**src/rtl/mul_issue_ctrl.sv**
```systemverilog
// rtl/mul_issue_ctrl.sv - issue, in-flight tracking and result buffering for the 2-stage multiplier
module mul_issue_ctrl #(
   parameter int FIFO_DEPTH = 4
) (
   input  logic        clk,
   input  logic        rst,
   input  logic        req_valid,
   output logic        req_ready,
   input  logic [2:0]  req_funct3,
   input  logic [31:0] req_rs1,
   input  logic [31:0] req_rs2,
   input  logic [4:0]  req_rd,
   input  logic        flush,
   output logic        mul_start,
   output logic [31:0] mul_a,
   output logic [31:0] mul_b,
   output logic [2:0]  mul_ctrl,
   input  logic [31:0] mul_result,
   input  logic        mul_done,
   output logic        resp_valid,
   input  logic        resp_ready,
   output logic [31:0] resp_data,
   output logic [4:0]  resp_rd,
   output logic        busy
);

   localparam int PW = (FIFO_DEPTH > 1) ? $clog2(FIFO_DEPTH) : 1;
   localparam int CW = $clog2(FIFO_DEPTH + 1);

   typedef logic [PW-1:0] ptr_t;
   typedef logic [CW-1:0] cnt_t;

   localparam ptr_t LAST_PTR = ptr_t'(FIFO_DEPTH - 1);
   localparam cnt_t DEPTH_C  = cnt_t'(FIFO_DEPTH);

   // tracking pipe: one {valid, rd} per multiplier stage
   logic        v0_q, v0_d, v1_q, v1_d;
   logic [4:0]  rd0_q, rd0_d, rd1_q, rd1_d;

   // result buffer and its bookkeeping
   logic [31:0] fifo_data_q [FIFO_DEPTH];
   logic [4:0]  fifo_rd_q   [FIFO_DEPTH];
   ptr_t        rd_ptr_q, rd_ptr_d, wr_ptr_q, wr_ptr_d;
   cnt_t        count_q, count_d;

   // in-flight plus buffered operations; caps acceptance so a push never finds the buffer full
   cnt_t        occ_q, occ_d;

   logic        accept, push, pop;

   function automatic ptr_t ptr_inc(input ptr_t p);
      return (p == LAST_PTR) ? '0 : p + ptr_t'(1);
   endfunction

   // handshake, issue to the multiplier and head-of-buffer outputs
   always_comb begin
      req_ready  = !rst && !flush && (occ_q < DEPTH_C);
      accept     = req_valid && req_ready;
      mul_start  = accept;
      mul_a      = accept ? req_rs1 : '0;
      mul_b      = accept ? req_rs2 : '0;
      mul_ctrl   = accept ? req_funct3 : '0;
      resp_valid = (count_q != '0);
      resp_data  = fifo_data_q[rd_ptr_q];
      resp_rd    = fifo_rd_q[rd_ptr_q];
      busy       = (occ_q != '0);
      // a completion with no live stage-1 entry belongs to a killed op and is dropped
      push       = v1_q && mul_done;
      pop        = resp_valid && resp_ready && !flush;
   end

   // next-state for pipe, pointers, count and occupancy; flush discards everything
   always_comb begin
      v0_d     = accept;
      rd0_d    = req_rd;
      v1_d     = v0_q;
      rd1_d    = rd0_q;
      rd_ptr_d = rd_ptr_q;
      wr_ptr_d = wr_ptr_q;
      count_d  = count_q;
      occ_d    = occ_q;
      if (push) begin
         wr_ptr_d = ptr_inc(wr_ptr_q);
      end
      if (pop) begin
         rd_ptr_d = ptr_inc(rd_ptr_q);
      end
      if (push && !pop) begin
         count_d = count_q + cnt_t'(1);
      end else if (pop && !push) begin
         count_d = count_q - cnt_t'(1);
      end
      if (accept && !pop) begin
         occ_d = occ_q + cnt_t'(1);
      end else if (pop && !accept) begin
         occ_d = occ_q - cnt_t'(1);
      end
      if (flush) begin
         v0_d     = 1'b0;
         v1_d     = 1'b0;
         rd_ptr_d = '0;
         wr_ptr_d = '0;
         count_d  = '0;
         occ_d    = '0;
      end
   end

   // control state registers with synchronous reset
   always_ff @(posedge clk) begin
      if (rst) begin
         v0_q     <= 1'b0;
         v1_q     <= 1'b0;
         rd0_q    <= '0;
         rd1_q    <= '0;
         rd_ptr_q <= '0;
         wr_ptr_q <= '0;
         count_q  <= '0;
         occ_q    <= '0;
      end else begin
         v0_q     <= v0_d;
         v1_q     <= v1_d;
         rd0_q    <= rd0_d;
         rd1_q    <= rd1_d;
         rd_ptr_q <= rd_ptr_d;
         wr_ptr_q <= wr_ptr_d;
         count_q  <= count_d;
         occ_q    <= occ_d;
      end
   end

   // buffer storage needs no reset; only entries below count are ever presented
   always_ff @(posedge clk) begin
      if (push) begin
         fifo_data_q[wr_ptr_q] <= mul_result;
         fifo_rd_q[wr_ptr_q]   <= rd1_q;
      end
   end

endmodule

```
**config.mk**
```make
export PLATFORM = asap7
export DESIGN_NAME = mul_issue_ctrl
export DESIGN_NICKNAME = d
export VERILOG_FILES = /design/src/rtl/mul_issue_ctrl.sv
export SDC_FILE = /design/constraint.sdc
export NUM_CORES = 1
export LEC_CHECK = 0
export ABC_CLOCK_PERIOD_IN_PS = 400
export BUFFER_PORTS_ARGS = -buffer_cell BUFx2_ASAP7_75t_R
export CAP_MARGIN = 10
export CORE_MARGIN = 1
export CORE_UTILIZATION = 52
export CORNER = TC
export CTS_BUF_LIST = BUFx8_ASAP7_75t_R
export DETAILED_ROUTE_END_ITERATION = 8
export PLACE_DENSITY = 0.9
export SLEW_MARGIN = 0
export SYNTH_ARGS = -nofsm -noshare
export SYNTH_HDL_FRONTEND = slang
export SYNTH_SLANG_ARGS = --single-unit
```
**constraint.sdc**
```tcl
# times in ps, capacitances in fF
create_clock -name clk -period 400 [get_ports clk]
set_clock_uncertainty 15 [all_clocks]
set_input_delay 40 -clock clk [delete_from_list [all_inputs] [get_ports clk]]
set_output_delay 40 -clock clk [all_outputs]
set_load 2 [all_outputs]
```
==> qor_table.md, run 1 <==
| Quantity | Value | Unit |
| --- | --- | --- |
| Post-route standard cell area excluding fillers | 141 | µm² |
| Nets in the synthesized netlist | 1,048 | - |
| DP Area | 132 | µm² |
| PD cells | 8560 | nW/µm² |
| Fin Hold WS | 2.15 | ps |
| Critical Path Max Stage Delay | 74 | ps |
| Outcome | finished, violations left | - |
| P_int | 0.884 | mW |
| Critical path buffers and inverters | 2 | - |
| Die width | 17.0 | µm |
| Final-report max-slew violation count | 0 | - |
| GP Congestion | 0.633 | - |
| Pin count of the biggest net entering global routing | 89 | - |
| Worst path cell trace | BUFx6f > OA211x2 > AO21x1 > BUFx2 | - |
| Netlist cell types | 31 | - |
| Number of cell rows | 55 | - |
| Critical Path End Type | output port | - |
| Logic pwr share | 19.5 | % |
| Share of layout cells above drive strength 1 | 45.5 | % |
| Violated checks | setup timing | - |
| Num CTS Buffers | 17 | - |
| Sequential area share after synthesis | 42.6 | % |
| Number of post-CTS setup repair buffers | 0 | - |
| Synthesized area per cell | 0.126 | µm² |
| Final count of negative-setup-slack endpoints | 4 | - |
| Number of nets in the finished design | 1,293 | - |
| Total of max-cap violations | 0 | - |
| Maximum vdd ir drop | 0.00302 | V |
| All-Layer GR Usage | 9.50 | % |
| Source of the worst hold timing path | mul_result[24] | - |
| DRC marker count from the first detailed-route iteration | 181 | - |
| Number of standard cells in the layout, taps in and fillers out | 1,303 | - |
| Clock-pin slew of the registers on the worst-case setup and hold paths | 20 | ps |
| Die height | 17.0 | µm |
| Cell type with the highest aggregate area in the netlist | DFFHQNx1_ASAP7_75t_R | - |
| Hold crit path type | in2reg | - |
| Worst-Skew Late Latency | 65 | ps |
| P_leak | 135 | nW |
| Portion of synthesized cell area occupied by the leading cell type | 42.6 | % |
| Routed vias/inst | 6.40 | - |
| Via count of the first global-routing pass | 7,952 | - |
| Top cell types by occurrence after synthesis | DFFHQNx1_ASAP7_75t_R (172), AO21x1_ASAP7_75t_R (164), NOR2x1_ASAP7_75t_R (138) | - |
| Count of nets left with antenna violations after detail routing | 0 | - |
| Placed wire-length estimate | 1550 | µm |
| Cell family with the largest share of critical-path delay | compound AO/OA/AOI/OAI gates | - |
| Routed vias | 8,340 | - |
| Crit Path Class | reg2out | - |
| Per-cell routed wire length | 1.74 | µm |
| Prevailing post-synth register cell | DFFHQNx1_ASAP7_75t_R | - |
| Tightest slew margin relative to the limit | 36.6 | % |
| Share of the clock period used by the worst path after layout | 100 | % |
| First-pass GRT wire length | 3620 | µm |
| Slowest CP cell | DFFHQNx3_ASAP7_75t_R | - |
| Crit path launch type | flop | - |
| Period minus WS final | 401 | ps |
| Setup repair after global routing missed its margin | no | - |
| Actual slew at the worst max-slew pin | 203 | ps |
| TritonCTS clock tree | done | - |
| Most frequent cell after synthesis | DFFHQNx1_ASAP7_75t_R | - |
| Data arrival time at the worst-slack endpoint | 346 | ps |
| Worst-path fanout max | 88 | - |
| Smallest setup slack after layout | -1.07 | ps |
| DRC | 0 | - |
| Clock share of power | 31.4 | % |
| P_sw | 0.325 | mW |
| Crit path required time | 345 | ps |
| Starting utilization of the core area | 52.8 | % |
| Total length of routed wires | 2270 | µm |
| Net switching share of the total power | 26.9 | % |
| Maximum clock frequency | 2.49 | GHz |
| Placed Cells incl. Taps | 1,210 | - |
| Count of antenna diodes in the layout | 0 | - |
| YS warnings | 1 | - |
| DR pass1 iterations | 4 | - |
| Async SR Flop Fraction | 0 | % |
| Count of mapped cells out of synthesis | 936 | - |
| CTS H-Tree Depth | 4 | - |
| Number of endpoints with negative hold slack in the final report | 0 | - |
| Gr ovfl total | 0 | - |
| Critical register-to-register path startpoint | count_q[1] | - |
| I/O pin count | 218 | - |
| Top area cells in the synthesized netlist | DFFHQNx1_ASAP7_75t_R (43%), AO21x1_ASAP7_75t_R (12%), NOR2x1_ASAP7_75t_R (10%) | - |
| Buffers on Ports | 217 | - |
| Std-Cell Core Area | 223 | µm² |
| Cell at the root of the clock tree | BUFx8_ASAP7_75t_R | - |
| Count of state elements after synthesis | 172 | - |
| CTS sink count | 172 | - |
| Die outline area | 290 | µm² |
| Area added between synthesis and finish | 20.1 | % |
| Sequential cell fraction of total power | 49.1 | % |
| Max clock buf depth | 2 | - |
| Fillcell total | 1,043 | - |
| Area of the mapped netlist | 118 | µm² |
state kept, by name (all words and copies together) (netlist names), named ones only:
| signal | cells |
|---|---|
| rd_ptr_q | 2 |
| fifo_data_q | 128 |
| wr_ptr_q | 2 |
| fifo_rd_q | 20 |
| rd1_q | 5 |
| count_q | 3 |
| v0_q | 1 |
| v1_q | 1 |
| occ_q | 3 |
| rd0_q | 5 |
area by class of cell:
| class | instances | area, µm² | share of cell area, % |
|---|---|---|---|
| inverters | 91 | 3.99 | 2.83 |
| clock inverters | 12 | 1.88 | 1.33 |
| multi-input cells | 609 | 57.1 | 40.4 |
| repair buffers | 290 | 21.6 | 15.3 |
| clock buffers | 19 | 3.32 | 2.35 |
| well taps | 110 | 3.21 | 2.27 |
| flip-flops and latches | 172 | 50.2 | 35.5 |
through the flow:
step                utilization [%]  setup TNS (ps)  worst slack, ps  total power, mW
finish                         63.4           -1.59            -1.07             1.21
global route                   63.4               0           0.0725             1.24
CTS                            63.0               0             24.1             1.21
detailed placement             59.0               0             78.1            0.838
global placement               59.0               0             82.5            0.835
floorplan                         -               0             87.2            0.766
routing by layer:
layer	vias to the layer above	track usage, %	wire length [µm]
M7	-	0	0
M2	4256	19.6	824
M5	0	2.28	56
M6	0	0	0
M4	89	6.10	340
M1	3467	-	-
M3	528	18.7	1050
power by group through the flow:
stage	Combinational (mW)	Clock [mW]	Sequential [mW]
finish	0.236	0.380	0.594
CTS	0.236	0.383	0.594
global placement	0.224	0	0.611
global route	0.248	0.398	0.595
floorplan	0.157	0	0.609
detailed placement	0.226	0	0.611
path summary, 6_finish.rpt:
kind                                      endpoint  slack [ps]  depth (start not counted)
worst max register to register          count_q[2]          84                          8
worst max-delay path                 resp_data[30]          -1                          4
worst min register to register            rd1_q[3]          34                          1
worst min-delay path            fifo_data_q[0][24]           2                          3
worst register-to-register path: cells and delay by family, from the launching register on:
| family | cells | stage delay, ps |
|---|---|---|
| buffers and inverters | 1 | 22 |
| and+or+nand+nor | 5 | 149 |
| DFF | 1 | 75 |
| adders and majority gates | 1 | 31 |
| AOI/OAI and AO/OA | 1 | 15 |
cell usage in the layout, fill, tap and decap left out, drive strengths merged, types with 4 or more instances in the layout:
| cell | instances |
|---|---|
| BUF | 309 |
| AOI21 | 6 |
| OA21 | 16 |
| DFFHQN | 172 |
| NOR2 | 141 |
| INV | 100 |
| OR3 | 4 |
| AO21 | 201 |
| AND3 | 12 |
| OA211 | 39 |
| AND2 | 115 |
| NAND2 | 58 |
cells by family after synthesis:
| group | count (synthesis) | share of synthesized area [%] |
|---|---|---|
| buffers and inverters | 155 | 8.79 |
| adder cells (fa/ha/maj) | 2 | 0.347 |
| XOR/XNOR | 5 | 0.719 |
| AND/OR/NAND/NOR | 337 | 25.9 |
| flip-flops | 172 | 42.6 |
| AO/OA/AOI/OAI | 265 | 21.6 |
what timing repair did:
action,in CTS,in global routing
gates resized for setup,0,0
hold endpoints to repair,110,23
setup endpoints to repair,0,0
hold buffers,49,13
Power figures use the tool's default switching activity.
==> inputs of run 2 (changes only) <==
- CORE_ASPECT_RATIO: not set -> 1.4
- CORE_MARGIN: 1 -> 2
- HOLD_SLACK_MARGIN: not set -> 10.0
==> run 2 against run 1 <==
Utilization rose by 1.7 points. Largest cell class unchanged. Flip-flop and latch count did not move. Highest routed layer unchanged. The run now ends clean. Setup slack better by 18 ps. Combinational power up 3%. Final cell count up 3.7%. Critical path type unchanged. Hold slack improved by 11 ps.
==> qor_table.md, run 2 (synthesis gave the netlist of run 1 again) <==
| Quantity | Value | Unit | Delta |
| --- | --- | --- | --- |
| Outcome | completed | - |  |
| Die height | 21.8 | µm | +28% |
| Per-cell routed wire length | 1.88 | µm | +7.8% |
| Register Area | 50.2 | µm² | unchanged |
| Number of nets in the finished design | 1,320 | - | +2.1% |
| Std-Cell Core Area | 222 | µm² | -0.52% |
| Worst-path fanout max | 25 | - | -72% |
| Routed vias/inst | 6.25 | - | -2.3% |
| I/O pin count | 218 | - | unchanged |
| Commonest cells after routing, fill and taps aside | BUFx2_ASAP7_75t_R (305), DFFHQNx1_ASAP7_75t_R (171), AO21x1_ASAP7_75t_R (164) | - |  |
| Logic pwr share | 19.7 | % | +0.2 points |
| DR pass1 iterations | 4 | - | unchanged |
| P_leak | 138 | nW | +2.2% |
| CTS sink count | 172 | - | unchanged |
| Post-route setup TNS | 0 | ps | +1.59 ps |
| Crit path launch type | flop | - |  |
| Starting utilization of the core area | 53.0 | % | +0.28 points |
| Sequential cell fraction of total power | 48.3 | % | -0.8 points |
| Leading registers by flop count | fifo_data_q (128), fifo_rd_q (20) | - |  |
| GP Congestion | 0.579 | - | -8.4% |
| Worst path cell trace | BUFx6f > NAND2x1 > OA211x2 > AO21x1 > BUFx2 | - |  |
| Share of the clock period used by the worst path after layout | 95.8 | % | -4.5 points |
| Number of cell rows | 65 | - | +18% |
| CTS H-Tree Depth | 4 | - | unchanged |
| Hold crit path type | in2reg | - |  |
| Pin count of the biggest net entering global routing | 75 | - | -16% |
| Count of antenna diodes in the layout | 0 | - | unchanged |
| Number of endpoints with negative hold slack in the final report | 0 | - | unchanged |
| Core Util, Final | 65.0 | % | +1.7 points |
| First-pass GRT wire length | 4000 | µm | +11% |
| Routed vias | 8,450 | - | +1.3% |
| Clock share of power | 31.9 | % | +0.5 points |
| Number of post-CTS setup repair buffers | 0 | - | unchanged |
| Cell at the root of the clock tree | BUFx8_ASAP7_75t_R | - |  |
| Net switching share of the total power | 28.4 | % | +1.5 points |
| Fillcell total | 1,062 | - | +1.8% |
| Area added between synthesis and finish | 22.6 | % |  |
| Total of max-cap violations | 0 | - | unchanged |
| P_sw | 0.348 | mW | +7.1% |
| Via count of the first global-routing pass | 8,282 | - | +4.1% |
| Placed Cells incl. Taps | 1,231 | - | +1.7% |
| Setup repair after global routing missed its margin | no | - |  |
| Slowest CP cell | DFFHQNx3_ASAP7_75t_R | - |  |
| Cell count of the worst hold path | 4 | - | +1 |
| Crit path required time | 345 | ps | about the same |
| Maximum vdd ir drop | 0.00267 | V | -12% |
| Most common cell after layout, fill and taps aside | BUFx2_ASAP7_75t_R | - |  |
| Clock-pin slew of the registers on the worst-case setup and hold paths | 21 | ps | about the same |
| Fin Hold WS | 13.5 | ps | +11.4 ps |
| Critical Path End Type | output port | - |  |
| Register with the highest flop count | fifo_data_q | - |  |
| Share of layout cells above drive strength 1 | 46.8 | % | +1.2 points |
| DRC marker count from the first detailed-route iteration | 177 | - | -2.2% |
| Count of cells resized by post-cts repair | 0 | - | unchanged |
| Tightest slew margin relative to the limit | 39.3 | % | +2.7 points |
| Data arrival time at the worst-slack endpoint | 328 | ps | -18 ps |
| Placed wire-length estimate | 1760 | µm | +14% |
| Num CTS Buffers | 17 | - | unchanged |
| DRC | 0 | - | unchanged |
| Buffers on Ports | 217 | - | unchanged |
| Number of cells on the worst reg-to-reg path | 8 | - | unchanged |
| Total length of routed wires | 2540 | µm | +12% |
| Critical Path Max Stage Delay | 103 | ps | +29 ps |
| Gr ovfl total | 0 | - | unchanged |
| Crit Path Class | reg2out | - |  |
| Worst-Skew Late Latency | 65 | ps | about the same |
| Count of nets left with antenna violations after detail routing | 0 | - | unchanged |
| Smallest setup slack after layout | 16.7 | ps | +17.8 ps |
| Period minus WS final | 383 | ps | -17.8 ps |
| P_int | 0.878 | mW | -0.67% |
| Worst setup timing slack at the placement stage | 79.7 | ps | +1.61 ps |
| All-Layer GR Usage | 8.41 | % | -1.1 points |
| Die width | 16.7 | µm | -1.9% |
| Final count of negative-setup-slack endpoints | 0 | - | -4 |
| Count of hold buffers inserted by post-cts repair | 88 | - | +80% |
| Flip-flop count of the largest register, all copies and words added | 128 | - | unchanged |
| TritonCTS clock tree | done | - |  |
| Final-report max-slew violation count | 0 | - | unchanged |
| Area of the multi-input gates | 57.1 | µm² | unchanged |
| Maximum clock frequency | 2.61 | GHz | +4.6% |
| Actual slew at the worst max-slew pin | 194 | ps | -8.74 ps |
| Max clock buf depth | 2 | - | unchanged |
| Die outline area | 364 | µm² | +25% |
| Number of standard cells in the layout, taps in and fillers out | 1,351 | - | +3.7% |
| PD cells | 8500 | nW/µm² | -0.65% |
## run 2: changes by cell type in the layout (fill, tap and decap cells not counted)
cell,delta
INVx2_ASAP7_75t_R,-1
CKINVDCx8_ASAP7_75t_R,-1
BUFx2_ASAP7_75t_R,+26
BUFx8_ASAP7_75t_R,-2
INVx3_ASAP7_75t_R,-1
CKINVDCx5p33_ASAP7_75t_R,+1
INVx5_ASAP7_75t_R,+1
BUFx3_ASAP7_75t_R,-2
INVx8_ASAP7_75t_R,+4
BUFx6f_ASAP7_75t_R,+3
## run 2: worst max-delay path: cells and delay by family, from the launching register on
kind	cells	cell delay, ps
flip-flops	1	103
buffers and inverters	2	71
AO/OA/AOI/OAI	2	61
AND/OR/NAND/NOR	1	12
## run 2: final cells by class
cell class              count  share of cell area, %
clock inverters            15                   1.69
well taps                 130                   2.63
flip-flops and latches    172                   34.8
clock buffers              17                   2.06
multi-input cells         609                   39.6
repair buffers            317                   16.5
inverters                  91                   2.77
## run 2: worst paths after layout
path	startpoint	to	slack, ps
max	flop	resp_data[21]	17
min	mul_result[22]	fifo_data_q[3][22]	14
max reg2reg	count_q[1]	count_q[2]	81
min reg2reg	rd0_q[2]	rd1_q[2]	32
## run 2: layer usage
metal  GRT usage [%]  up-vias  part of all wire (%)  routed length, µm
M7                 0        -                     0                  0
M4              5.98      136                    14                367
M5              2.75        0                   4.6                118
M3              17.6      482                    49               1230
M6                 0        0                     0                  0
M2              14.7     4308                    32                821
M1                 -     3524                     -                  -
## run 2: power by group through the flow
stage | sequential (mW) | combinational (mW) | clock (mW)
2_1_floorplan | 0.609 | 0.157 | 0
3_3_place_gp | 0.611 | 0.226 | 0
3_5_place_dp | 0.612 | 0.228 | 0
4_1_cts | 0.593 | 0.244 | 0.395
5_1_grt | 0.595 | 0.256 | 0.410
6_report | 0.593 | 0.242 | 0.392
## run 2: metrics by stage
| stage | power (mW) | instance area [µm²] |
|---|---|---|
| global route | 1.26 | 144 |
| global placement | 0.837 | 132 |
| detailed placement | 0.840 | 132 |
| CTS | 1.23 | 144 |
| floorplan | 0.766 | 118 |
| finish | 1.23 | 144 |
==> inputs of run 3 (changes only) <==
- ABC_AREA: not set -> 1
- GPL_ROUTABILITY_DRIVEN: not set -> 0
- PLACE_DENSITY: 0.9 -> 0.91
==> run 3 against run 2 <==
Critical path depth did not move. Highest routed layer unchanged. First-iteration DRC count fell by 14%. Critical path type unchanged. Flip-flop and latch count did not move.
==> qor_table.md, run 3 <==
| Quantity | Value | Unit | Delta |
| --- | --- | --- | --- |
| Starting utilization of the core area | 52.9 | % | -0.090 points |
| Buffers on Ports | 217 | - | unchanged |
| Maximum vdd ir drop | 0.00282 | V | +5.6% |
| Routed vias | 8,233 | - | -2.6% |
| Crit path capture | resp_data[31] | - |  |
| Synthesized area per cell | 0.129 | µm² | +2.9% |
| Std-Cell Core Area | 214 | µm² | -3.6% |
| M4 wirelength from detailed routing | 423 | µm | +15% |
| Netlist cell types | 25 | - | -19% |
| Routed vias/inst | 6.41 | - | +2.5% |
| Via count of the first global-routing pass | 8,050 | - | -2.8% |
| Worst R2R End | fifo_data_q[3][18] | - |  |
| Sequential area share after synthesis | 44.3 | % | +1.7 points |
| Cell at the root of the clock tree | BUFx8_ASAP7_75t_R | - |  |
| DRC marker count from the first detailed-route iteration | 153 | - | -14% |
| Maximum clock frequency | 2.62 | GHz | +0.23% |
| Worst-path fanout max | 74 | - | +200% |
| Actual slew at the worst max-slew pin | 192 | ps | -2.47 ps |
| M2 wire length | 795 | µm | -3.2% |
| Per-cell routed wire length | 1.93 | µm | +2.7% |
| Period minus WS final | 382 | ps | -0.862 ps |
| PD cells | 8840 | nW/µm² | +4.0% |
| YS warnings | 1 | - | unchanged |
| Number of cells on the worst reg-to-reg path | 5 | - | -3 |
| Number of nets in the finished design | 1,255 | - | -4.9% |
| Die outline area | 353 | µm² | -3.0% |
| Cell type with the highest aggregate area in the netlist | DFFHQNx1_ASAP7_75t_R | - |  |
| Data arrival time at the worst-slack endpoint | 327 | ps | about the same |
| All-Layer GR Usage | 8.55 | % | +0.14 points |
| Worst-Skew Late Latency | 64 | ps | about the same |
| Outcome | completed | - |  |
| Critical Path End Type | output port | - |  |
| Hold crit path type | in2reg | - |  |
| Tightest slew margin relative to the limit | 40.1 | % | +0.77 points |
| Gr ovfl total | 0 | - | unchanged |
| Most common cell after layout, fill and taps aside | BUFx2_ASAP7_75t_R | - |  |
| Nets in the synthesized netlist | 987 | - | -5.8% |
| Crit path required time | 345 | ps | about the same |
| Count of state elements after synthesis | 172 | - | unchanged |
| CTS H-Tree Depth | 4 | - | unchanged |
| Pin count of the biggest net entering global routing | 75 | - | unchanged |
| Count of antenna diodes in the layout | 0 | - | unchanged |
| DRC | 0 | - | unchanged |
| Clock-pin slew of the registers on the worst-case setup and hold paths | 19 | ps | -2 ps |
| Post-route standard cell area excluding fillers | 139 | µm² | -3.9% |
| Num CTS Buffers | 17 | - | unchanged |
| Crit path launch type | flop | - |  |
| TritonCTS clock tree | done | - |  |
| Max clock buf depth | 2 | - | unchanged |
| Share of layout cells above drive strength 1 | 37.5 | % | -9.3 points |
| Cell count of the worst hold path | 4 | - | unchanged |
| Area of the mapped netlist | 113 | µm² | -3.8% |
| CTS sink count | 172 | - | unchanged |
| Number of endpoints with negative hold slack in the final report | 0 | - | unchanged |
| Setup repair after global routing missed its margin | no | - |  |
| DR pass1 iterations | 4 | - | unchanged |
| Post-route setup TNS | 0 | ps | unchanged |
| Count of mapped cells out of synthesis | 875 | - | -6.5% |
| Final count of negative-setup-slack endpoints | 0 | - | unchanged |
| P_leak | 123 | nW | -11% |
| Top area cells in the synthesized netlist | DFFHQNx1_ASAP7_75t_R (44%), AO21x1_ASAP7_75t_R (23%), NOR2x1_ASAP7_75t_R (12%) | - |  |
| Area of the multi-input gates | 55.3 | µm² | -3.3% |
| DP Area | 128 | µm² | -3.7% |
| WL M3 | 1170 | µm | -5.0% |
| Commonest cells after routing, fill and taps aside | BUFx2_ASAP7_75t_R (300), AO21x1_ASAP7_75t_R (296), DFFHQNx1_ASAP7_75t_R (171) | - |  |
| Share of the clock period used by the worst path after layout | 95.6 | % | -0.22 points |
| Register with the highest flop count | fifo_data_q | - |  |
| I/O pin count | 218 | - | unchanged |
| Leading registers by flop count | fifo_data_q (128), fifo_rd_q (20) | - |  |
| Fillcell total | 980 | - | -7.7% |
| Prevailing post-synth register cell | DFFHQNx1_ASAP7_75t_R | - |  |
| Register Area | 50.2 | µm² | about the same |
| Die height | 21.5 | µm | -1.6% |
| Die width | 16.5 | µm | -1.5% |
| Flip-flop count of the largest register, all copies and words added | 128 | - | unchanged |
| Final-report max-slew violation count | 0 | - | unchanged |
| Count of nets left with antenna violations after detail routing | 0 | - | unchanged |
| Area added between synthesis and finish | 22.5 | % | about the same |
| Number of cell rows | 64 | - | -1.5% |
| Top cell types by occurrence after synthesis | AO21x1_ASAP7_75t_R (296), DFFHQNx1_ASAP7_75t_R (172), NOR2x1_ASAP7_75t_R (161) | - |  |
| Total of max-cap violations | 0 | - | unchanged |
| Count of cells resized by post-cts repair | 0 | - | unchanged |
| Async SR Flop Fraction | 0 | % | unchanged |
| Most frequent cell after synthesis | AO21x1_ASAP7_75t_R | - |  |
| Portion of synthesized cell area occupied by the leading cell type | 44.3 | % | +1.7 points |
| R2R Setup Slk | 97 | ps | +17 ps |
| First-pass GRT wire length | 3930 | µm | -1.8% |
| Critical register-to-register path startpoint | wr_ptr_q[0] | - |  |
| Crit Path Class | reg2out | - |  |
| Total length of routed wires | 2480 | µm | -2.4% |
| Placed wire-length estimate | 1720 | µm | -2.3% |
run 3: cell count changes after synthesis, sizes merged, moves of 2 or more:
cell / delta
XNOR2: -3
AO21: +95
INV: -68
OA21: -16
NOR2: +25
OA211: -39
AND2: -41
AND3: -5
NAND2: -9
OR2: -2
OAI21: +3
run 3: kinds of logic (layout without fill, tap and decap cells):
logic type	count (synthesis)	in the layout	synth area share (%)
buf+inv	88	369	6.83
compound gates	308	308	24.2
fa+ha+maj	2	2	0.361
flops	172	172	44.3
xor+xnor	3	3	0.451
simple gates	302	302	23.9
run 3: through the flow:
stage	util [%]	cells	total power, mW	hold WS [ps]	setup WS (ps)
after CTS	64.9	1284	1.23	12.7	17.7
after detailed placement	59.7	1169	0.868	34.5	69.8
after floorplan	-	875	0.793	32.0	119
after global placement	59.7	1169	0.865	34.1	74.5
final	64.9	1284	1.23	15.8	17.6
after global routing	64.9	1284	1.26	14.9	3.21
run 3: worst min path at each step:
stage / end / start / slack, ps
2_1_floorplan: rd0_q[0] / req_rd[0] / 32
3_3_place_gp: v1_q / v0_q / 34
3_5_place_dp: v1_q / v0_q / 35
4_1_cts: count_q[0] / flush / 13
5_1_grt: wr_ptr_q[1] / mul_done / 15
6_report: count_q[0] / flush / 16
run 3: area by class of cell:
| class | count | area share, % |
|---|---|---|
| Clock buffer | 17 | 2.15 |
| Clock inverter | 15 | 1.45 |
| Inverter | 23 | 0.747 |
| Multi-Input combinational cell | 615 | 39.9 |
| Sequential cell | 172 | 36.2 |
| Tap cell | 128 | 2.69 |
| Timing Repair Buffer | 314 | 16.9 |
run 3: repair_timing:
action | CTS | global route
hold endpoints to repair | 139 | 0
setup buffers | 0 | 0
hold buffers | 83 | 0
run 3: report_power, final:
group	internal, mW	switching, mW	leakage [nW]
Sequential	0.567	0.0316	38.6
Combinational	0.156	0.108	78.7
Clock	0.164	0.199	5.71
run 3: critical path, stage by stage, from the launching register on:
cell                  delay, ps
DFFHQNx2_ASAP7_75t_R         63
BUFx3_ASAP7_75t_R            77
AO21x1_ASAP7_75t_R           44
AO21x1_ASAP7_75t_R           24
NAND2x1_ASAP7_75t_R          16
BUFx2_ASAP7_75t_R            23
run 3: metal layers:
layer  up-vias  GRT usage [%]  part of all wire [%]
M4         100           6.75                    17
M1        3398              -                     -
M3         547           17.1                    47
M2        4188           15.6                    32
M7           -              0                     0
M5           0           2.56                   3.6
M6           0              0                     0
